<file path="config.mk">
export PLATFORM = ihp-sg13g2
export DESIGN_NAME = pong_frame_renderer
export DESIGN_NICKNAME = d
export VERILOG_FILES = /design/src/rtl/pong_pkg.sv /design/src/rtl/vga_timing_gen.sv /design/src/rtl/pong_frame_renderer.sv
export SDC_FILE = /design/constraint.sdc
export NUM_CORES = 1
export LEC_CHECK = 0
export BUFFER_PORTS_ARGS = -buffer_cell sg13g2_buf_4
export CAP_MARGIN = 20
export CORE_ASPECT_RATIO = 0.6
export CORE_MARGIN = 22
export CORE_UTILIZATION = 30
export DETAILED_ROUTE_END_ITERATION = 6
export PLACE_DENSITY = 0.52
export SLEW_MARGIN = 30
export SYNTH_ARGS = -nofsm -noshare
export SYNTH_HDL_FRONTEND = slang
export SYNTH_SLANG_ARGS = --single-unit
export TNS_END_PERCENT = 5
</file>
<file path="constraint.sdc">
create_clock -name clk -period 7.59 [get_ports clk]
set_input_delay 1.518 -clock clk [delete_from_list [all_inputs] [get_ports clk]]
set_output_delay 1.518 -clock clk [all_outputs]
set_load 0.01 [all_outputs]
</file>
<file path="src/rtl/pong_pkg.sv">
// pong_pkg: display timing totals, palette and object rectangle shared by the speedPong renderer.
package pong_pkg;
  localparam logic [9:0] H_TOTAL = 10'd800;
  localparam logic [9:0] V_TOTAL = 10'd525;
  localparam logic [23:0] COL_BALL = 24'hFFFF00;
  localparam logic [23:0] COL_WHITE = 24'hFFFFFF;
  localparam logic [23:0] COL_NET = 24'h808080;
  localparam logic [23:0] COL_BLACK = 24'h000000;
  typedef struct packed {
    logic [9:0] x1;
    logic [9:0] x2;
    logic [9:0] y1;
    logic [9:0] y2;
  } rect_t;
  // Inclusive bounds; an inverted range simply never matches.
  function automatic logic in_rect(rect_t r, logic [9:0] x, logic [9:0] y);
    return x >= r.x1 && x <= r.x2 && y >= r.y1 && y <= r.y2;
  endfunction
endpackage

</file>
<file path="src/rtl/vga_timing_gen.sv">
// vga_timing_gen: half-rate pixel enable, raster counters and raw sync/active decode.
module vga_timing_gen
  import pong_pkg::*;
#(
  parameter logic [9:0] H_ACTIVE = 10'd640,
  parameter logic [9:0] H_FP = 10'd16,
  parameter logic [9:0] H_SYNC = 10'd96,
  parameter logic [9:0] H_BP = 10'd48,
  parameter logic [9:0] V_ACTIVE = 10'd480,
  parameter logic [9:0] V_FP = 10'd10,
  parameter logic [9:0] V_SYNC = 10'd2,
  parameter logic [9:0] V_BP = 10'd33
) (
  input  logic       clk,
  input  logic       rst,
  output logic       pix_en_o,
  output logic [9:0] h_cnt_o,
  output logic [9:0] v_cnt_o,
  output logic       hsync_o,
  output logic       vsync_o,
  output logic       active_o
);
  localparam logic [9:0] HS_LO = H_ACTIVE + H_FP;
  localparam logic [9:0] HS_HI = H_ACTIVE + H_FP + H_SYNC - 10'd1;
  localparam logic [9:0] H_LAST = H_ACTIVE + H_FP + H_SYNC + H_BP - 10'd1;
  localparam logic [9:0] VS_LO = V_ACTIVE + V_FP;
  localparam logic [9:0] VS_HI = V_ACTIVE + V_FP + V_SYNC - 10'd1;
  localparam logic [9:0] V_LAST = V_ACTIVE + V_FP + V_SYNC + V_BP - 10'd1;
  logic       pix_en_q;
  logic [9:0] h_q, h_d, v_q, v_d;
  assign h_d = h_q == H_LAST ? 10'd0 : h_q + 10'd1;
  assign v_d = h_q != H_LAST ? v_q : v_q == V_LAST ? 10'd0 : v_q + 10'd1;
  always_ff @(posedge clk or posedge rst)
    if (rst) begin
      pix_en_q <= 1'b0;
      h_q <= '0;
      v_q <= '0;
    end else begin
      pix_en_q <= ~pix_en_q;
      if (pix_en_q) begin
        h_q <= h_d;
        v_q <= v_d;
      end
    end
  assign pix_en_o = pix_en_q;
  assign h_cnt_o = h_q;
  assign v_cnt_o = v_q;
  assign hsync_o = !(h_q >= HS_LO && h_q <= HS_HI);
  assign vsync_o = !(v_q >= VS_LO && v_q <= VS_HI);
  assign active_o = h_q < H_ACTIVE && v_q < V_ACTIVE;
endmodule

</file>
<file path="src/rtl/pong_frame_renderer.sv">
// pong_frame_renderer: snapshots game object coordinates once per frame and rasterises
// walls, net, paddles and ball into registered VGA RGB/sync/blank.
module pong_frame_renderer
  import pong_pkg::*;
#(
  parameter logic [9:0] H_ACTIVE = 10'd640,
  parameter logic [9:0] H_FP = 10'd16,
  parameter logic [9:0] H_SYNC = 10'd96,
  parameter logic [9:0] H_BP = 10'd48,
  parameter logic [9:0] V_ACTIVE = 10'd480,
  parameter logic [9:0] V_FP = 10'd10,
  parameter logic [9:0] V_SYNC = 10'd2,
  parameter logic [9:0] V_BP = 10'd33,
  parameter logic [9:0] PAD1_X1 = 10'd20,
  parameter logic [9:0] PAD1_X2 = 10'd29,
  parameter logic [9:0] PAD2_X1 = 10'd610,
  parameter logic [9:0] PAD2_X2 = 10'd619,
  parameter logic [9:0] WALL_H = 10'd10
) (
  input  logic       clk,
  input  logic       reset,
  input  logic [9:0] paddle1y1,
  input  logic [9:0] paddle1y2,
  input  logic [9:0] paddle2y1,
  input  logic [9:0] paddle2y2,
  input  logic [9:0] ballx1,
  input  logic [9:0] ballx2,
  input  logic [9:0] bally1,
  input  logic [9:0] bally2,
  output logic       vgaClock,
  output logic       hsync,
  output logic       vsync,
  output logic       syncB,
  output logic       blankB,
  output logic [7:0] red,
  output logic [7:0] green,
  output logic [7:0] blue,
  output logic       frameStart
);
  localparam logic [9:0] NET_X1 = H_ACTIVE / 10'd2 - 10'd2;
  localparam logic [9:0] NET_X2 = H_ACTIVE / 10'd2 + 10'd1;
  logic        pix_en, hs_raw, vs_raw, active;
  logic [9:0]  x, y;
  logic        snap, hit_ball, hit_pad, hit_wall, hit_net;
  rect_t       ball_q, pad1_q, pad2_q;
  logic        hsync_q, vsync_q, blank_q, fs_q;
  logic [23:0] rgb_q, rgb_d;
  vga_timing_gen #(
    .H_ACTIVE(H_ACTIVE), .H_FP(H_FP), .H_SYNC(H_SYNC), .H_BP(H_BP),
    .V_ACTIVE(V_ACTIVE), .V_FP(V_FP), .V_SYNC(V_SYNC), .V_BP(V_BP)
  ) u_timing (
    .clk(clk),
    .rst(reset),
    .pix_en_o(pix_en),
    .h_cnt_o(x),
    .v_cnt_o(y),
    .hsync_o(hs_raw),
    .vsync_o(vs_raw),
    .active_o(active)
  );
  // First blanked line: positions latched here stay fixed for the whole next frame.
  assign snap = pix_en && x == 10'd0 && y == V_ACTIVE;
  assign hit_ball = in_rect(ball_q, x, y);
  assign hit_pad = in_rect(pad1_q, x, y) || in_rect(pad2_q, x, y);
  assign hit_wall = y < WALL_H || y >= V_ACTIVE - WALL_H;
  assign hit_net = x >= NET_X1 && x <= NET_X2 && !y[4];
  always_comb
    rgb_d = !active ? COL_BLACK : hit_ball ? COL_BALL : (hit_pad || hit_wall) ? COL_WHITE :
            hit_net ? COL_NET : COL_BLACK;
  always_ff @(posedge clk or posedge reset)
    if (reset) begin
      ball_q <= {10'd305, 10'd335, 10'd225, 10'd255};
      pad1_q <= {PAD1_X1, PAD1_X2, 10'd180, 10'd300};
      pad2_q <= {PAD2_X1, PAD2_X2, 10'd180, 10'd300};
      hsync_q <= 1'b1;
      vsync_q <= 1'b1;
      blank_q <= 1'b0;
      rgb_q <= COL_BLACK;
      fs_q <= 1'b0;
    end else begin
      fs_q <= snap;
      if (snap) begin
        ball_q <= {ballx1, ballx2, bally1, bally2};
        pad1_q <= {PAD1_X1, PAD1_X2, paddle1y1, paddle1y2};
        pad2_q <= {PAD2_X1, PAD2_X2, paddle2y1, paddle2y2};
      end
      if (pix_en) begin
        hsync_q <= hs_raw;
        vsync_q <= vs_raw;
        blank_q <= active;
        rgb_q <= rgb_d;
      end
    end
  assign vgaClock = pix_en;
  assign hsync = hsync_q;
  assign vsync = vsync_q;
  assign syncB = 1'b0;
  assign blankB = blank_q;
  assign {red, green, blue} = rgb_q;
  assign frameStart = fs_q;
endmodule

</file>
Word-level counts from Yosys, hierarchy flattened
Index checks and enable logic that the tools add are counted.
Cells by class
  add/subtract/negate cells: 2
  magnitude comparators: 22
  equal/unequal tests: 4
  multiplexer cells: 6
  bitwise logic cells: 2
  reduce and logical (&&, ||, !) cells: 24
Operators with widths (number)
  $mux 24: 4
  $ge 10x10->1: 4
  $le 10x10->1: 4
  $ge 10x9->1 const B: 3
  $add 10x1->10 const B: 2
  $eq 10x10->1 const B: 2
  $ge 10x10->1 const B: 2
  $le 10x10->1 const B: 2
  $le 10x9->1 const B: 2
  $mux 10: 2
  $logic_and 1x1->1: 16
  $eq 10x9->1 const B: 1
  $ge 10x5->1 const B: 1
  $le 10x5->1 const B: 1
  $logic_not 10->1: 1
  $lt 10x10->1 const B: 1
  $lt 10x4->1 const B: 1
  $lt 10x9->1 const B: 1
  $ne 10x10->1 const B: 1
  $logic_not 1->1: 3
  $logic_or 1x1->1: 3
  $not 1->1: 2
  $reduce_and 2->1: 1
Word-level totals
  bits in registers: 129
  input bits: 82
  output and inout port bits: 30
  logic and storage cells: 76

Longest topological paths before layout
Gate-level depths: netlist (run 1).
  word-level depth: 9
  gate-level depth with buffers: 11
  gate-level depth less buffers: 8

Hierarchy
From an unflattened synthesis (run 1), not the netlist that was laid out.
Unflattened totals
  cell total of the unflattened synthesis: 676
  area, all modules: 11192.5 um2
Modules (own cells, without submodules)
  pong_frame_renderer: instances 1, cells an instance 569, area an instance 9267.5 um2
  vga_timing_gen: instances 1, cells an instance 107, area an instance 1925.0 um2

Least setup slack after synthesis (run 1)
Ideal clock, no wire load.
  path kind: reg-to-output
  start point: register rgb_q[22] (netlist name)
  end point: output green[1]
  arrival: 0.399 ns
  required time: 6.072 ns
  path slack: 5.673 ns
  cell stages (with the launch flop): 2
  path buffers: 1
  cells stage by stage: dfrbpq_1 -> buf_1
RTL lines
  to (decl): line pong_frame_renderer.sv:36  | output logic [7:0] green,

Final worst setup path (run 1)
  start point: register u_timing.pix_en_q, in the netlist u_timing.pix_en_o
  end point: register ball_q[16] in the netlist's numbering
Between the ends
  cells in the longest elaborated chain, start to end: 2
Ends and longest elaborated chain
  from (decl): line vga_timing_gen.sv:29  | logic pix_en_q;
  from (signal assigned): line vga_timing_gen.sv:39  | pix_en_q <= ~pix_en_q;
  $logic_and 1x1->1 (2 in series): line pong_frame_renderer.sv:62  | assign snap = pix_en && x == 10'd0 && y == V_ACTIVE;
  to (signal assigned): line pong_frame_renderer.sv:72  | ball_q <= {10'd305, 10'd335, 10'd225, 10'd255};
  to (signal assigned): line pong_frame_renderer.sv:83  | ball_q <= {ballx1, ballx2, bally1, bally2};
  to (decl): line pong_frame_renderer.sv:45  | rect_t ball_q, pad1_q, pad2_q;
No other way between the ends.
A chain may end at the register's enable or synchronous reset.

==> key figures, run 1 <==
STA
  – Relative slew slack: 80.2%
  – WHS: 0.301 ns
  – Number of max-fanout violations in the final report: 1
  – Setup repair after global routing missed its margin: false
  – Final clock skew: 0.00814 ns
  – Total Negative Setup Slacks: 0 ns
  – Number of failing hold endpoints at the final stage: 0
  – Pins over their slew limit: 0
  – Fraction of the cycle the final worst path needs: 37.8%
  – Timing-limited maximum frequency: 348 MHz
  – Setup-violating endpoint count in the final report: 0
  – Post-layout minimum cycle time: 2.87 ns
  – Pin slew with the least headroom to its limit: 0.496 ns

Power and ir drop
  – Static power due to leakage: 1530 nW
  – Portion of total power attributed to the clock network: 38.6%
  – Relative contribution of sequential cells to total power: 58.8%
  – Worst supply voltage drop on vdd: 1.68 mV
  – Total net switching power: 0.181 mW
  – Switching share of total power: 14.3%
  – Pwr dens: 95.3 mW/mm2
  – Combinational group share of total power: 2.6%
  – Internal: 1.08 mW

Clock tree
  – Clock root buffer master: sg13g2_buf_8
  – Number of buffers added by the clock tree synthesis step: 17
  – Quantity of hold-fixing buffers added after cts: 0
  – TritonCTS clock tree: done
  – Insertion delay to the later sink of the worst-skew pair: 0.30 ns
  – Buffer count from post-CTS setup fixing: 0
  – Clock-pin slew on the worst setup and hold paths: 0.03 ns
  – Deepest level of the CTS H-tree: 4
  – Post-CTS sizing: 0
  – Maximum buffer depth of the clock tree: 2
  – Clock sinks: 109

Setup path
  – Data arrival time at the worst-slack endpoint: 3.05 ns
  – Worst path buffer plus inverter count: 8
  – Class of the most critical setup path: register to register
  – Gate family responsible for the most delay along the worst path: buffers and inverters
  – Register-to-register setup slack: 4.72 ns
  – Most common cell type on the critical path: sg13g2_buf_1
  – CP max stage delay: 0.45 ns
  – Worst-path fanout max: 8
  – Critical path launch point type: register
  – CP Capture Type: register
  – Cell-by-cell trace of the critical path: inv_1 > nor2_1 > nand4_1 > nor3_1 > buf_1 > buf_1 > buf_1 > buf_1 > buf_1 > buf_1 > buf_1 > nor2_1 > a21oi_1
  – Reg-to-reg critical path startpoint: u_timing.pix_en_o
  – Worst reg2reg endpoint: ball_q[16]
  – Standard cell with the maximum stage delay on the critical path: sg13g2_nor3_1
  – Worst reg2reg path depth: 13
  – Worst endpoint required time: 7.77 ns

Global routing
  – Global-route wire length before repair: 38.0 mm
  – Via count of the first global-routing pass: 5445
  – Antenna violations before repair: 0
  – Maximum number of pins on one net before global-route repair: 17
  – Overflow left after global routing: 0
  – GR Util All Layers: 6.07%

Placed design
  – Placed Instances: 784
  – Instance area after placement: 0.0125 mm2
  – Final GP Congestion: 0.548
  – Count of input and output buffers: 110
  – Dpl hpwl: 20.7 mm

Floorplanning
  – Row cnt: 39
  – Die Y-Extent: 192 um
  – Chip width: 291 um
  – Number of top-level pins: 112
  – Tap Cells: 0
  – Full die area: 0.0560 mm2
  – Std-Cell Core Area: 0.0364 mm2
  – Initial standard-cell utilization of the core: 30.2%

Outcome
  – Run status: finished with violations
  – Failing checks: fanout limit

Worst hold path
  – Worst hold path cell count: 2
  – Worst Hold Path EP: rgb_q[7]
  – Path class of the lowest-slack min-delay path: register to register
  – Worst hold path startpoint: rgb_q[7]

Synthesis
  – Count of unique library cells instantiated by Yosys: 36
  – Number of synthesis warnings: 1
  – Cell types with the largest area share after synthesis: sg13g2_dfrbpq_1 (49%), sg13g2_mux2_1 (6.8%), sg13g2_nor2_1 (4.6%)
  – Area of the mapped netlist: 0.0110 mm2
  – Leading register cell type out of synthesis: sg13g2_dfrbpq_1
  – Share of cell area taken by muxes after synthesis: 6.77%
  – Post-synthesis sequential element count: 109
  – Syn_area_per_cell: 16.3 um2
  – Fraction of the mapped netlist area in simple logic gates: 21.9%
  – Synth Net Count: 755
  – Post-synthesis sequential area ratio: 48.6%
  – Main combinational cell family by area after synthesis: simple AND/OR/NAND/NOR gates
  – Post-synthesis cell type with the largest combined area: sg13g2_dfrbpq_1
  – Xor/xnor cell area share of the yosys netlist: 3.43%
  – Fraction of synthesized cell area taken by the top area cell type: 48.6%
  – Syn Inst Count: 673
  – Area fraction in compound gates after synthesis: 12.5%

Final layout
  – Util after Layout: 36.4%
  – Final cell area excluding filler cells: 0.0132 mm2
  – Final nets: 885
  – Count of antenna diodes in the layout: 0
  – Most used cells in the layout excluding fill and tap cells: sg13g2_buf_4 (110), sg13g2_dfrbpq_1 (109), sg13g2_nor2_1 (69)
  – Number of standard cells in the final layout excluding fillers: 804
  – Layout overhead on the synthesized area: 20.3%
  – Fraction of layout cells with a size suffix above 1: 16.5%
  – Most common cell after layout, fill and taps aside: sg13g2_buf_4

Routing
  – Average vias per placed instance: 6.21
  – Count of routing violations after the opening detailed-route iteration: 203
  – Final routed wire length divided by cell count: 31.5 um
  – 1st-pass router iterations: 4
  – Remaining number of nets flagged by the antenna check after routing: 0
  – Routed vias: 4996
  – Post-Route WL: 25.3 mm
  – DRC violations left: 0

Run
  – Maximum Capacitance Violations: 0
metal layers:
metal,track usage [%],up-vias,routed length [um]
Metal5,0,-,17
Metal4,0,2,186
Metal1,-,2658,-
Metal3,12.5,46,14600
Metal2,11.6,2290,10500
worst register-to-register path, stage by stage (launching register included):
cell and delay [ns]:
sg13g2_dfrbpq_1 0.28, sg13g2_inv_1 0.19, sg13g2_nor2_1 0.17, sg13g2_nand4_1 0.20, sg13g2_nor3_1 0.45, sg13g2_buf_1 0.31
sg13g2_buf_1 0.19, sg13g2_buf_1 0.18, sg13g2_buf_1 0.17, sg13g2_buf_1 0.14, sg13g2_buf_1 0.17, sg13g2_buf_1 0.18
sg13g2_nor2_1 0.06, sg13g2_a21oi_1 0.07
power groups by stage:
stage,clock network (mW),registers [mW],logic (mW)
floorplan,0,0.751,0.00555
global placement,0,0.748,0.0334
detailed placement,0,0.748,0.0336
CTS,0.494,0.741,0.0337
global route,0.513,0.740,0.0355
finish,0.487,0.741,0.0328
state kept, by name, indices dropped and copies added (netlist names):
name	cells
ball_q	40
blankB	1
frameStart	1
hsync	1
pad1_q	20
pad2_q	20
rgb_q	4
u_timing.h_cnt_o	10
u_timing.pix_en_o	1
u_timing.v_cnt_o	10
vsync	1
Yosys cell counts (all sizes together), types with 12 or more instances:
master  instances
nor3           19
a221oi         17
buf            66
dfrbpq        109
nor2           71
o21ai          40
nand4          12
nand3          19
nand2b         36
nand2          41
xnor2          16
a22oi          13
mux2           41
nor4           17
a21oi          53
nor2b          27
inv            22
worst max-delay path by stage:
stage	start	endpoint	slack (ns)	depth (start not counted)
2_1_floorplan	reset	ball_q[0]	3.99	1
3_3_place_gp	reset	pad2_q[15]	4.43	7
3_5_place_dp	reset	pad2_q[12]	4.40	7
4_1_cts	u_timing.pix_en_o	ball_q[16]	4.69	13
5_1_grt	u_timing.pix_en_o	ball_q[16]	4.47	13
6_report	u_timing.pix_en_o	ball_q[16]	4.72	13
area by class of cell:
| type | instances | area, um2 |
|---|---|---|
| multi-input combinational | 475 | 4910 |
| tie | 1 | 7.26 |
| clock buffer | 17 | 749 |
| sequential | 109 | 5340 |
| fill | 2308 | 23100 |
| inverter | 22 | 122 |
| timing repair buffer | 177 | 2080 |
| clock inverter | 3 | 16.3 |
stage by stage:
step           power [mW]  setup slack (ns)
2_1_floorplan       0.756              3.99
3_3_place_gp        0.781              4.43
3_5_place_dp        0.781              4.40
4_1_cts              1.27              4.69
5_1_grt              1.29              4.47
6_report             1.26              4.72
cell families (layout without fill, tap and decap cells):
| kind of cell | count (synthesis) | count (layout) |
|---|---|---|
| simple gates | 274 | 274 |
| xor+xnor | 26 | 26 |
| mux | 41 | 41 |
| compound gates | 134 | 134 |
| flops | 109 | 109 |
| other cells | 1 | 1 |
| buf+inv | 88 | 219 |
No activity file was read; power rests on OpenSTA's default activity.
==> inputs of run 2 (changes only) <==
--- a/config.mk
+++ b/config.mk
@@ -5,13 +5,14 @@
 export SDC_FILE = /design/constraint.sdc
 export NUM_CORES = 1
 export LEC_CHECK = 0
+export ABC_AREA = 1
 export BUFFER_PORTS_ARGS = -buffer_cell sg13g2_buf_4
 export CAP_MARGIN = 20
 export CORE_ASPECT_RATIO = 0.6
 export CORE_MARGIN = 22
 export CORE_UTILIZATION = 30
 export DETAILED_ROUTE_END_ITERATION = 6
-export PLACE_DENSITY = 0.52
+export PLACE_DENSITY = 0.54
 export SLEW_MARGIN = 30
 export SYNTH_ARGS = -nofsm -noshare
 export SYNTH_HDL_FRONTEND = slang
==> constraint.sdc (replaced) <==
create_clock -name clk -period 2.5 [get_ports clk]
set_input_delay 0.5 -clock clk [delete_from_list [all_inputs] [get_ports clk]]
set_output_delay 0.5 -clock clk [all_outputs]
set_load 0.01 [all_outputs]
==> run 2 against run 1 <==
Effect of this change:
- register-to-register slack worse by 4.1 ns
- the flow still finishes with violations (fanout limit)
- largest power group unchanged
- via count grew 6.3%
- maximum frequency increased by 51%
- first-iteration DRC count decreased by 20%
- sequential power grew to 3.0 times the previous value
- clock-buffer cell count unchanged
- highest routed layer unchanged
- critical path type unchanged
- global-route usage grew 0.16 points
- routed wire length increased by 3.7%
- largest cell class unchanged
- clock power grew to 3.0 times the previous value
==> key figures, run 2 <==
Outcome
  – Run status: finished with violations (unchanged)
  – Failing checks: fanout limit (unchanged)

Routing
  – DRC violations left: 0 (unchanged)
  – Routed length on Metal2: 11.2 mm (was 10.5 mm)
  – Final routed wire length divided by cell count: 28.2 um (was 31.5 um)
  – Routed length on Metal4: 318 um (was 186 um)
  – Average vias per placed instance: 5.71 (was 6.21)
  – Routed vias: 5309 (was 4996)
  – Post-Route WL: 26.3 mm (was 25.3 mm)
  – WL Metal3: 14.7 mm (was 14.6 mm)
  – Count of routing violations after the opening detailed-route iteration: 163 (was 203)
  – Remaining number of nets flagged by the antenna check after routing: 0 (unchanged)
  – 1st-pass router iterations: 4 (unchanged)

Clock tree
  – Clock-pin slew on the worst setup and hold paths: 0.03 ns (about the same)
  – Insertion delay to the later sink of the worst-skew pair: 0.30 ns (about the same)
  – Clock sinks: 109 (unchanged)
  – Post-CTS sizing: 0 (unchanged)
  – Maximum buffer depth of the clock tree: 2 (unchanged)
  – Buffer count from post-CTS setup fixing: 0 (unchanged)
  – TritonCTS clock tree: done (unchanged)
  – Number of buffers added by the clock tree synthesis step: 17 (unchanged)
  – Deepest level of the CTS H-tree: 4 (unchanged)
  – Clock root buffer master: sg13g2_buf_8 (unchanged)
  – Quantity of hold-fixing buffers added after cts: 0 (unchanged)

Synthesis
  – Post-synthesis sequential element count: 109 (unchanged)
  – Most common cell in the netlist: sg13g2_nand2_1 (was sg13g2_dfrbpq_1)
  – Number of synthesis warnings: 1 (unchanged)
  – Count of unique library cells instantiated by Yosys: 32 (was 36)
  – Synth Net Count: 878 (was 755)
  – Leading register cell type out of synthesis: sg13g2_dfrbpq_1 (unchanged)
  – Area of the mapped netlist: 0.0111 mm2 (was 0.0110 mm2)
  – Post-synthesis sequential area ratio: 48.1% (was 48.6%)
  – Cell types with the largest area share after synthesis: sg13g2_dfrbpq_1 (48%), sg13g2_nand2_1 (15%), sg13g2_o21ai_1 (7.8%) (was sg13g2_dfrbpq_1 (49%), sg13g2_mux2_1 (6.8%), sg13g2_nor2_1 (4.6%))
  – Commonest cells in the netlist: sg13g2_nand2_1 (222), sg13g2_dfrbpq_1 (109), sg13g2_o21ai_1 (95) (was sg13g2_dfrbpq_1 (109), sg13g2_nor2_1 (69), sg13g2_a21oi_1 (52))
  – Syn Inst Count: 796 (was 673)
  – Syn_area_per_cell: 13.9 um2 (was 16.3 um2)
  – Fraction of synthesized cell area taken by the top area cell type: 48.1% (was 48.6%)
  – Post-synthesis cell type with the largest combined area: sg13g2_dfrbpq_1 (unchanged)

STA
  – Post-route setup slack: 0.600 ns (was 4.72 ns)
  – Number of max-fanout violations in the final report: 1 (unchanged)
  – Final clock skew: 0.00659 ns (was 0.00814 ns)
  – Pin slew with the least headroom to its limit: 0.273 ns (was 0.496 ns)
  – WHS: 0.291 ns (was 0.301 ns)
  – Setup-violating endpoint count in the final report: 0 (unchanged)
  – Pins over their slew limit: 0 (unchanged)
  – Number of failing hold endpoints at the final stage: 0 (unchanged)
  – Setup repair after global routing missed its margin: false (unchanged)
  – Post-layout minimum cycle time: 1.90 ns (was 2.87 ns)
  – Total Negative Setup Slacks: 0 ns (unchanged)
  – Fraction of the cycle the final worst path needs: 76.0% (was 37.8%)
  – Timing-limited maximum frequency: 526 MHz (was 348 MHz)
  – Relative slew slack: 89.1% (was 80.2%)

Setup path
  – Cell-by-cell trace of the critical path: inv_4 > nor3_1 > inv_1 > nor3_1 > nand2_1 > buf_1 > buf_1 > buf_1 > buf_1 > mux2_1 (was inv_1 > nor2_1 > nand4_1 > nor3_1 > buf_1 > buf_1 > buf_1 > buf_1 > buf_1 > buf_1 > buf_1 > nor2_1 > a21oi_1)
  – CP max stage delay: 0.31 ns (was 0.45 ns)
  – Gate family responsible for the most delay along the worst path: buffers and inverters (unchanged)
  – Worst endpoint required time: 2.68 ns (was 7.77 ns)
  – Class of the most critical setup path: register to register (unchanged)
  – Worst-path fanout max: 8 (unchanged)
  – Most common cell type on the critical path: sg13g2_buf_1 (unchanged)
  – Worst path buffer plus inverter count: 6 (was 8)
  – Critical path launch point type: register (unchanged)
  – Data arrival time at the worst-slack endpoint: 2.08 ns (was 3.05 ns)
  – Standard cell with the maximum stage delay on the critical path: sg13g2_dfrbpq_1 (was sg13g2_nor3_1)
  – CP Capture Type: register (unchanged)

Worst hold path
  – Path class of the lowest-slack min-delay path: register to register (unchanged)

Floorplanning
  – Die Y-Extent: 193 um (was 192 um)
  – Number of top-level pins: 112 (unchanged)
  – Std-Cell Core Area: 0.0366 mm2 (was 0.0364 mm2)
  – Full die area: 0.0564 mm2 (was 0.0560 mm2)
  – Row cnt: 39 (unchanged)
  – Tap Cells: 0 (unchanged)
  – Chip width: 292 um (was 291 um)
  – Initial standard-cell utilization of the core: 30.4% (was 30.2%)

Final layout
  – Top Registers: ball_q: 40 flops, pad1_q: 20 flops, pad2_q: 20 flops (unchanged)
  – Final cell area excluding filler cells: 0.0134 mm2 (was 0.0132 mm2)
  – Util after Layout: 36.5% (was 36.4%)
  – Most common cell after layout, fill and taps aside: sg13g2_nand2_1 (was sg13g2_buf_4)
  – Fraction of layout cells with a size suffix above 1: 16.0% (was 16.5%)
  – Most used cells in the layout excluding fill and tap cells: sg13g2_nand2_1 (222), sg13g2_buf_4 (110), sg13g2_dfrbpq_1 (109) (was sg13g2_buf_4 (110), sg13g2_dfrbpq_1 (109), sg13g2_nor2_1 (69))
  – Max reg flops: 40 (unchanged)
  – Count of antenna diodes in the layout: 0 (unchanged)
  – Final nets: 1011 (was 885)
  – Register with the most flip-flops: ball_q (unchanged)
  – Layout overhead on the synthesized area: 20.2% (was 20.3%)

Power and ir drop
  – Static power due to leakage: 1530 nW (about the same)
  – Worst supply voltage drop on vdd: 11.3 mV (was 1.68 mV)
  – Pwr dens: 283 mW/mm2 (was 95.3 mW/mm2)

Placed design
  – Final GP Congestion: 0.534 (was 0.548)
  – Dpl hpwl: 21.7 mm (was 20.7 mm)
  – Instance area after placement: 0.0126 mm2 (was 0.0125 mm2)
  – Count of input and output buffers: 110 (unchanged)
  – Worst slack at placement: 0.619 ns (was 4.40 ns)

Global routing
  – Global-route wire length before repair: 39.3 mm (was 38.0 mm)
  – Antenna violations before repair: 0 (unchanged)
  – Overflow left after global routing: 0 (unchanged)
  – GR Util All Layers: 6.23% (was 6.07%)
  – Via count of the first global-routing pass: 5672 (was 5445)
  – Maximum number of pins on one net before global-route repair: 17 (unchanged)

Run
  – Maximum Capacitance Violations: 0 (unchanged)
-- run 2: cell type report --
cell class	count	area, um2
fill	2360	23200
sequential	109	5340
multi-input combinational	541	4690
timing repair buffer	172	2050
clock buffer	17	749
inverter	87	494
clock inverter	3	16.3
tie	1	7.26
-- run 2: metrics by stage --
step | total power, mW | instances
after floorplan | 2.23 | 796
after global placement | 2.32 | 910
after detailed placement | 2.32 | 910
after CTS | 3.80 | 930
after global routing | 3.86 | 930
final | 3.78 | 930
-- run 2: path summary, 6_finish.rpt --
check                              to  depth (start not counted)  slack [ns]                start
min                        ball_q[16]                          2        0.29           ball_q[16]
min in group asynchronous  ball_q[21]                          2        0.49                reset
min reg2reg                ball_q[16]                          2        0.29           ball_q[16]
max in group asynchronous  pad2_q[17]                          5        1.37                reset
max                        pad1_q[19]                         10        0.60  u_timing.v_cnt_o[6]
max reg2reg                pad1_q[19]                         10        0.60  u_timing.v_cnt_o[6]
-- run 2: cells by family (layout without fill, tap and decap cells) --
kind of cell	Yosys count	count (layout)	share of synthesized area, %
AO/OA/AOI/OAI	145	145	12.3
AND/OR/NAND/NOR	370	370	26.1
flip-flops	109	109	48.1
XOR/XNOR	14	14	1.83
multiplexers	12	12	1.96
other	1	1	0.0654
buffers and inverters	145	279	9.59
-- run 2: worst reg2reg max path, stage by stage, from the launching register on --
cell and delay, ns:
sg13g2_dfrbpq_1 0.31, sg13g2_inv_4 0.07, sg13g2_nor3_1 0.18, sg13g2_inv_1 0.10
sg13g2_nor3_1 0.11, sg13g2_nand2_1 0.10, sg13g2_buf_1 0.17, sg13g2_buf_1 0.20
sg13g2_buf_1 0.18, sg13g2_buf_1 0.19, sg13g2_mux2_1 0.17
-- run 2: metal layers --
metal | track usage (%) | vias up | share of wire (%)
Metal1 | - | 2884 | -
Metal2 | 12.2 | 2361 | 42
Metal3 | 12.5 | 62 | 56
Metal4 | 0.0392 | 2 | 1.2
Metal5 | 0.0486 | - | 0.19
-- run 2: where the power goes --
part	internal [mW]	switching [mW]
logic	0.0701	0.0411
registers	2.18	0.00531
clock network	0.962	0.512
==> inputs of run 3 (changes only) <==
--- a/config.mk
+++ b/config.mk
@@ -5,14 +5,14 @@
 export SDC_FILE = /design/constraint.sdc
 export NUM_CORES = 1
 export LEC_CHECK = 0
-export ABC_AREA = 1
+export ABC_AREA = 0
 export BUFFER_PORTS_ARGS = -buffer_cell sg13g2_buf_4
 export CAP_MARGIN = 20
 export CORE_ASPECT_RATIO = 0.6
 export CORE_MARGIN = 22
 export CORE_UTILIZATION = 30
 export DETAILED_ROUTE_END_ITERATION = 6
-export PLACE_DENSITY = 0.54
+export PLACE_DENSITY = 0.52
 export SLEW_MARGIN = 30
 export SYNTH_ARGS = -nofsm -noshare
 export SYNTH_HDL_FRONTEND = slang
==> constraint.sdc (replaced) <==
create_clock -name clk -period 1.8 [get_ports clk]
set_input_delay 0.36 -clock clk [delete_from_list [all_inputs] [get_ports clk]]
set_output_delay 0.36 -clock clk [all_outputs]
set_load 0.01 [all_outputs]
==> run 3 against run 2 <==
Effect of this change:
- largest power group unchanged
- final area up 1.1%
- largest cell class unchanged
- maximum frequency up 15%
- sequential power up 42%
- the run still ends with fanout limit unresolved
- worst hold slack worse by 0.091 ns
- combinational power up 31%
- final cell count down 11%
- first-iteration DRC count down 33%
==> key figures, run 3 (same netlist as run 1, synthesis figures left out) <==
Outcome
  – Run status: finished with violations (unchanged)
  – Failing checks: fanout limit (unchanged)

Placed design
  – Dpl hpwl: 21.1 mm (was 21.7 mm)
  – Instance area after placement: 0.0127 mm2 (was 0.0126 mm2)
  – Placed Instances: 805 (was 910)
  – Worst slack at placement: 0.138 ns (was 0.619 ns)
  – Count of input and output buffers: 110 (unchanged)
  – Final GP Congestion: 0.551 (was 0.534)

Clock tree
  – Deepest level of the CTS H-tree: 4 (unchanged)
  – TritonCTS clock tree: done (unchanged)
  – Number of buffers added by the clock tree synthesis step: 17 (unchanged)
  – Post-CTS sizing: 0 (unchanged)
  – Buffer count from post-CTS setup fixing: 0 (unchanged)
  – Clock sinks: 109 (unchanged)
  – Clock-pin slew on the worst setup and hold paths: 0.03 ns (about the same)
  – Insertion delay to the later sink of the worst-skew pair: 0.30 ns (about the same)
  – Maximum buffer depth of the clock tree: 2 (unchanged)
  – Clock root buffer master: sg13g2_buf_8 (unchanged)
  – Quantity of hold-fixing buffers added after cts: 0 (unchanged)

STA
  – Final clock skew: 0.00495 ns (was 0.00659 ns)
  – Total Negative Setup Slacks: 0 ns (unchanged)
  – Relative slew slack: 90.9% (was 89.1%)
  – Post-layout minimum cycle time: 1.65 ns (was 1.90 ns)
  – Pins over their slew limit: 0 (unchanged)
  – Setup repair after global routing missed its margin: false (unchanged)
  – Timing-limited maximum frequency: 607 MHz (was 526 MHz)
  – Pin slew with the least headroom to its limit: 0.228 ns (was 0.273 ns)
  – WHS: 0.200 ns (was 0.291 ns)
  – Number of max-fanout violations in the final report: 1 (unchanged)
  – Fraction of the cycle the final worst path needs: 91.5% (was 76.0%)
  – Post-route setup slack: 0.153 ns (was 0.600 ns)
  – Setup-violating endpoint count in the final report: 0 (unchanged)
  – Number of failing hold endpoints at the final stage: 0 (unchanged)

Global routing
  – GR Util All Layers: 6.15% (was 6.23%)
  – Grt Metal2 use: 11.7% (was 12.2%)
  – Busiest grt layer: Metal3 (unchanged)
  – Antenna violations before repair: 0 (unchanged)
  – Global-route wire length before repair: 38.4 mm (was 39.3 mm)
  – Maximum number of pins on one net before global-route repair: 17 (unchanged)
  – Metal4 capacity usage during global routing: 0.0474% (was 0.0392%)
  – Via count of the first global-routing pass: 5451 (was 5672)
  – Overflow left after global routing: 0 (unchanged)
  – Metal3 Resource Use GR: 12.6% (was 12.5%)

Final layout
  – Number of standard cells in the final layout excluding fillers: 825 (was 930)
  – Most used cells in the layout excluding fill and tap cells: sg13g2_buf_4 (114), sg13g2_dfrbpq_1 (109), sg13g2_nor2_1 (69) (was sg13g2_nand2_1 (222), sg13g2_buf_4 (110), sg13g2_dfrbpq_1 (109))
  – Util after Layout: 37.1% (was 36.5%)
  – Fraction of layout cells with a size suffix above 1: 18.7% (was 16.0%)
  – Top Registers: ball_q: 40 flops, pad1_q: 20 flops, pad2_q: 20 flops (unchanged)
  – Layout overhead on the synthesized area: 22.8% (was 20.2%)
  – Total of fill cells in the finished design: 2324 (was 2360)
  – Most common cell after layout, fill and taps aside: sg13g2_buf_4 (was sg13g2_nand2_1)
  – Area of the multi-input gates: 0.00491 mm2 (was 0.00469 mm2)
  – Final nets: 906 (was 1011)
  – Register with the most flip-flops: ball_q (unchanged)
  – Count of antenna diodes in the layout: 0 (unchanged)
  – Max reg flops: 40 (unchanged)
  – Final cell area excluding filler cells: 0.0135 mm2 (was 0.0134 mm2)
  – Sequential Area: 0.00534 mm2 (unchanged)

Setup path
  – Data arrival time at the worst-slack endpoint: 1.83 ns (was 2.08 ns)
  – CP Capture Type: register (unchanged)
  – Class of the most critical setup path: register to register (unchanged)
  – Worst-path fanout max: 8 (unchanged)
  – Worst endpoint required time: 1.98 ns (was 2.68 ns)
  – Critical path launch point type: register (unchanged)

Power and ir drop
  – Static power due to leakage: 1510 nW (was 1530 nW)
  – Pwr dens: 394 mW/mm2 (was 283 mW/mm2)
  – Final total power: 5.31 mW (was 3.78 mW)
  – Worst supply voltage drop on vdd: 9.54 mV (was 11.3 mV)

Floorplanning
  – Std-Cell Core Area: 0.0364 mm2 (was 0.0366 mm2)
  – Row cnt: 39 (unchanged)
  – Number of top-level pins: 112 (unchanged)
  – Chip width: 291 um (was 292 um)
  – Die Y-Extent: 192 um (was 193 um)
  – Initial standard-cell utilization of the core: 30.2% (was 30.4%)
  – Full die area: 0.0560 mm2 (was 0.0564 mm2)
  – Tap Cells: 0 (unchanged)

Routing
  – Routed vias: 5010 (was 5309)
  – Post-Route WL: 25.5 mm (was 26.3 mm)
  – Routed length on Metal4: 260 um (was 318 um)
  – Count of routing violations after the opening detailed-route iteration: 110 (was 163)
  – DRC violations left: 0 (unchanged)
  – Average vias per placed instance: 6.07 (was 5.71)
  – Remaining number of nets flagged by the antenna check after routing: 0 (unchanged)
  – 1st-pass router iterations: 4 (unchanged)
  – Final routed wire length divided by cell count: 30.9 um (was 28.2 um)
  – WL Metal3: 14.3 mm (was 14.7 mm)
  – Routed length on Metal2: 10.9 mm (was 11.2 mm)

Run
  – Maximum Capacitance Violations: 0 (unchanged)

Worst hold path
  – Path class of the lowest-slack min-delay path: primary input to register (was register to register)
[run 3: cell types whose count changed in the layout (fill, tap and decap cells not counted), moves of 9 or more]
cell and delta:
sg13g2_a221oi_1 +15, sg13g2_buf_2 +9, sg13g2_a21o_1 +9, sg13g2_mux2_1 +29, sg13g2_nand2_1 -182, sg13g2_or2_1 +10
sg13g2_nand3_1 +10, sg13g2_nor4_1 +11, sg13g2_buf_1 +9, sg13g2_nand2b_1 +22, sg13g2_a21oi_1 +25, sg13g2_nor2b_1 +18
sg13g2_inv_1 -58, sg13g2_o21ai_1 -55
[run 3: final timing paths]
path | startpoint | end | slack (ns) | depth (start not counted)
max | u_timing.v_cnt_o[7] | pad2_q[11] | 0.15 | 6
min in group asynchronous | reset | vsync | 0.43 | 3
min | ballx1[8] | ball_q[38] | 0.20 | 2
min reg2reg | hsync | hsync | 0.29 | 2
max in group asynchronous | reset | u_timing.v_cnt_o[6] | 0.95 | 4
max reg2reg | u_timing.v_cnt_o[7] | pad2_q[11] | 0.15 | 6
[run 3: worst max-delay path, cell delays in order, from the launching register on]
cell             delay [ns]
sg13g2_dfrbpq_1        0.28
sg13g2_and3_2          0.23
sg13g2_nand4_1         0.18
sg13g2_nor3_1          0.23
sg13g2_buf_2           0.19
sg13g2_buf_1           0.21
sg13g2_mux2_1          0.21
[run 3: per-layer routing]
metal	vias to the layer above	part of all wire (%)
Metal1	2700	-
Metal2	2259	43
Metal3	49	56
Metal4	2	1.0
Metal5	-	0.012
[run 3: cell type report]
cell class / instances / share of cell area [%]
repair buffers: 198 / 17.4
flip-flops and latches: 109 / 39.6
inverters: 22 / 0.914
clock buffers: 17 / 5.55
tie cells: 1 / 0.0538
clock inverters: 3 / 0.121
multi-input cells: 475 / 36.4
[run 3: where the power goes]
part / internal [mW] / switching [mW]
Sequential: 3.12 / 0
Combinational: 0.0917 / 0.0527
Clock: 1.34 / 0.705
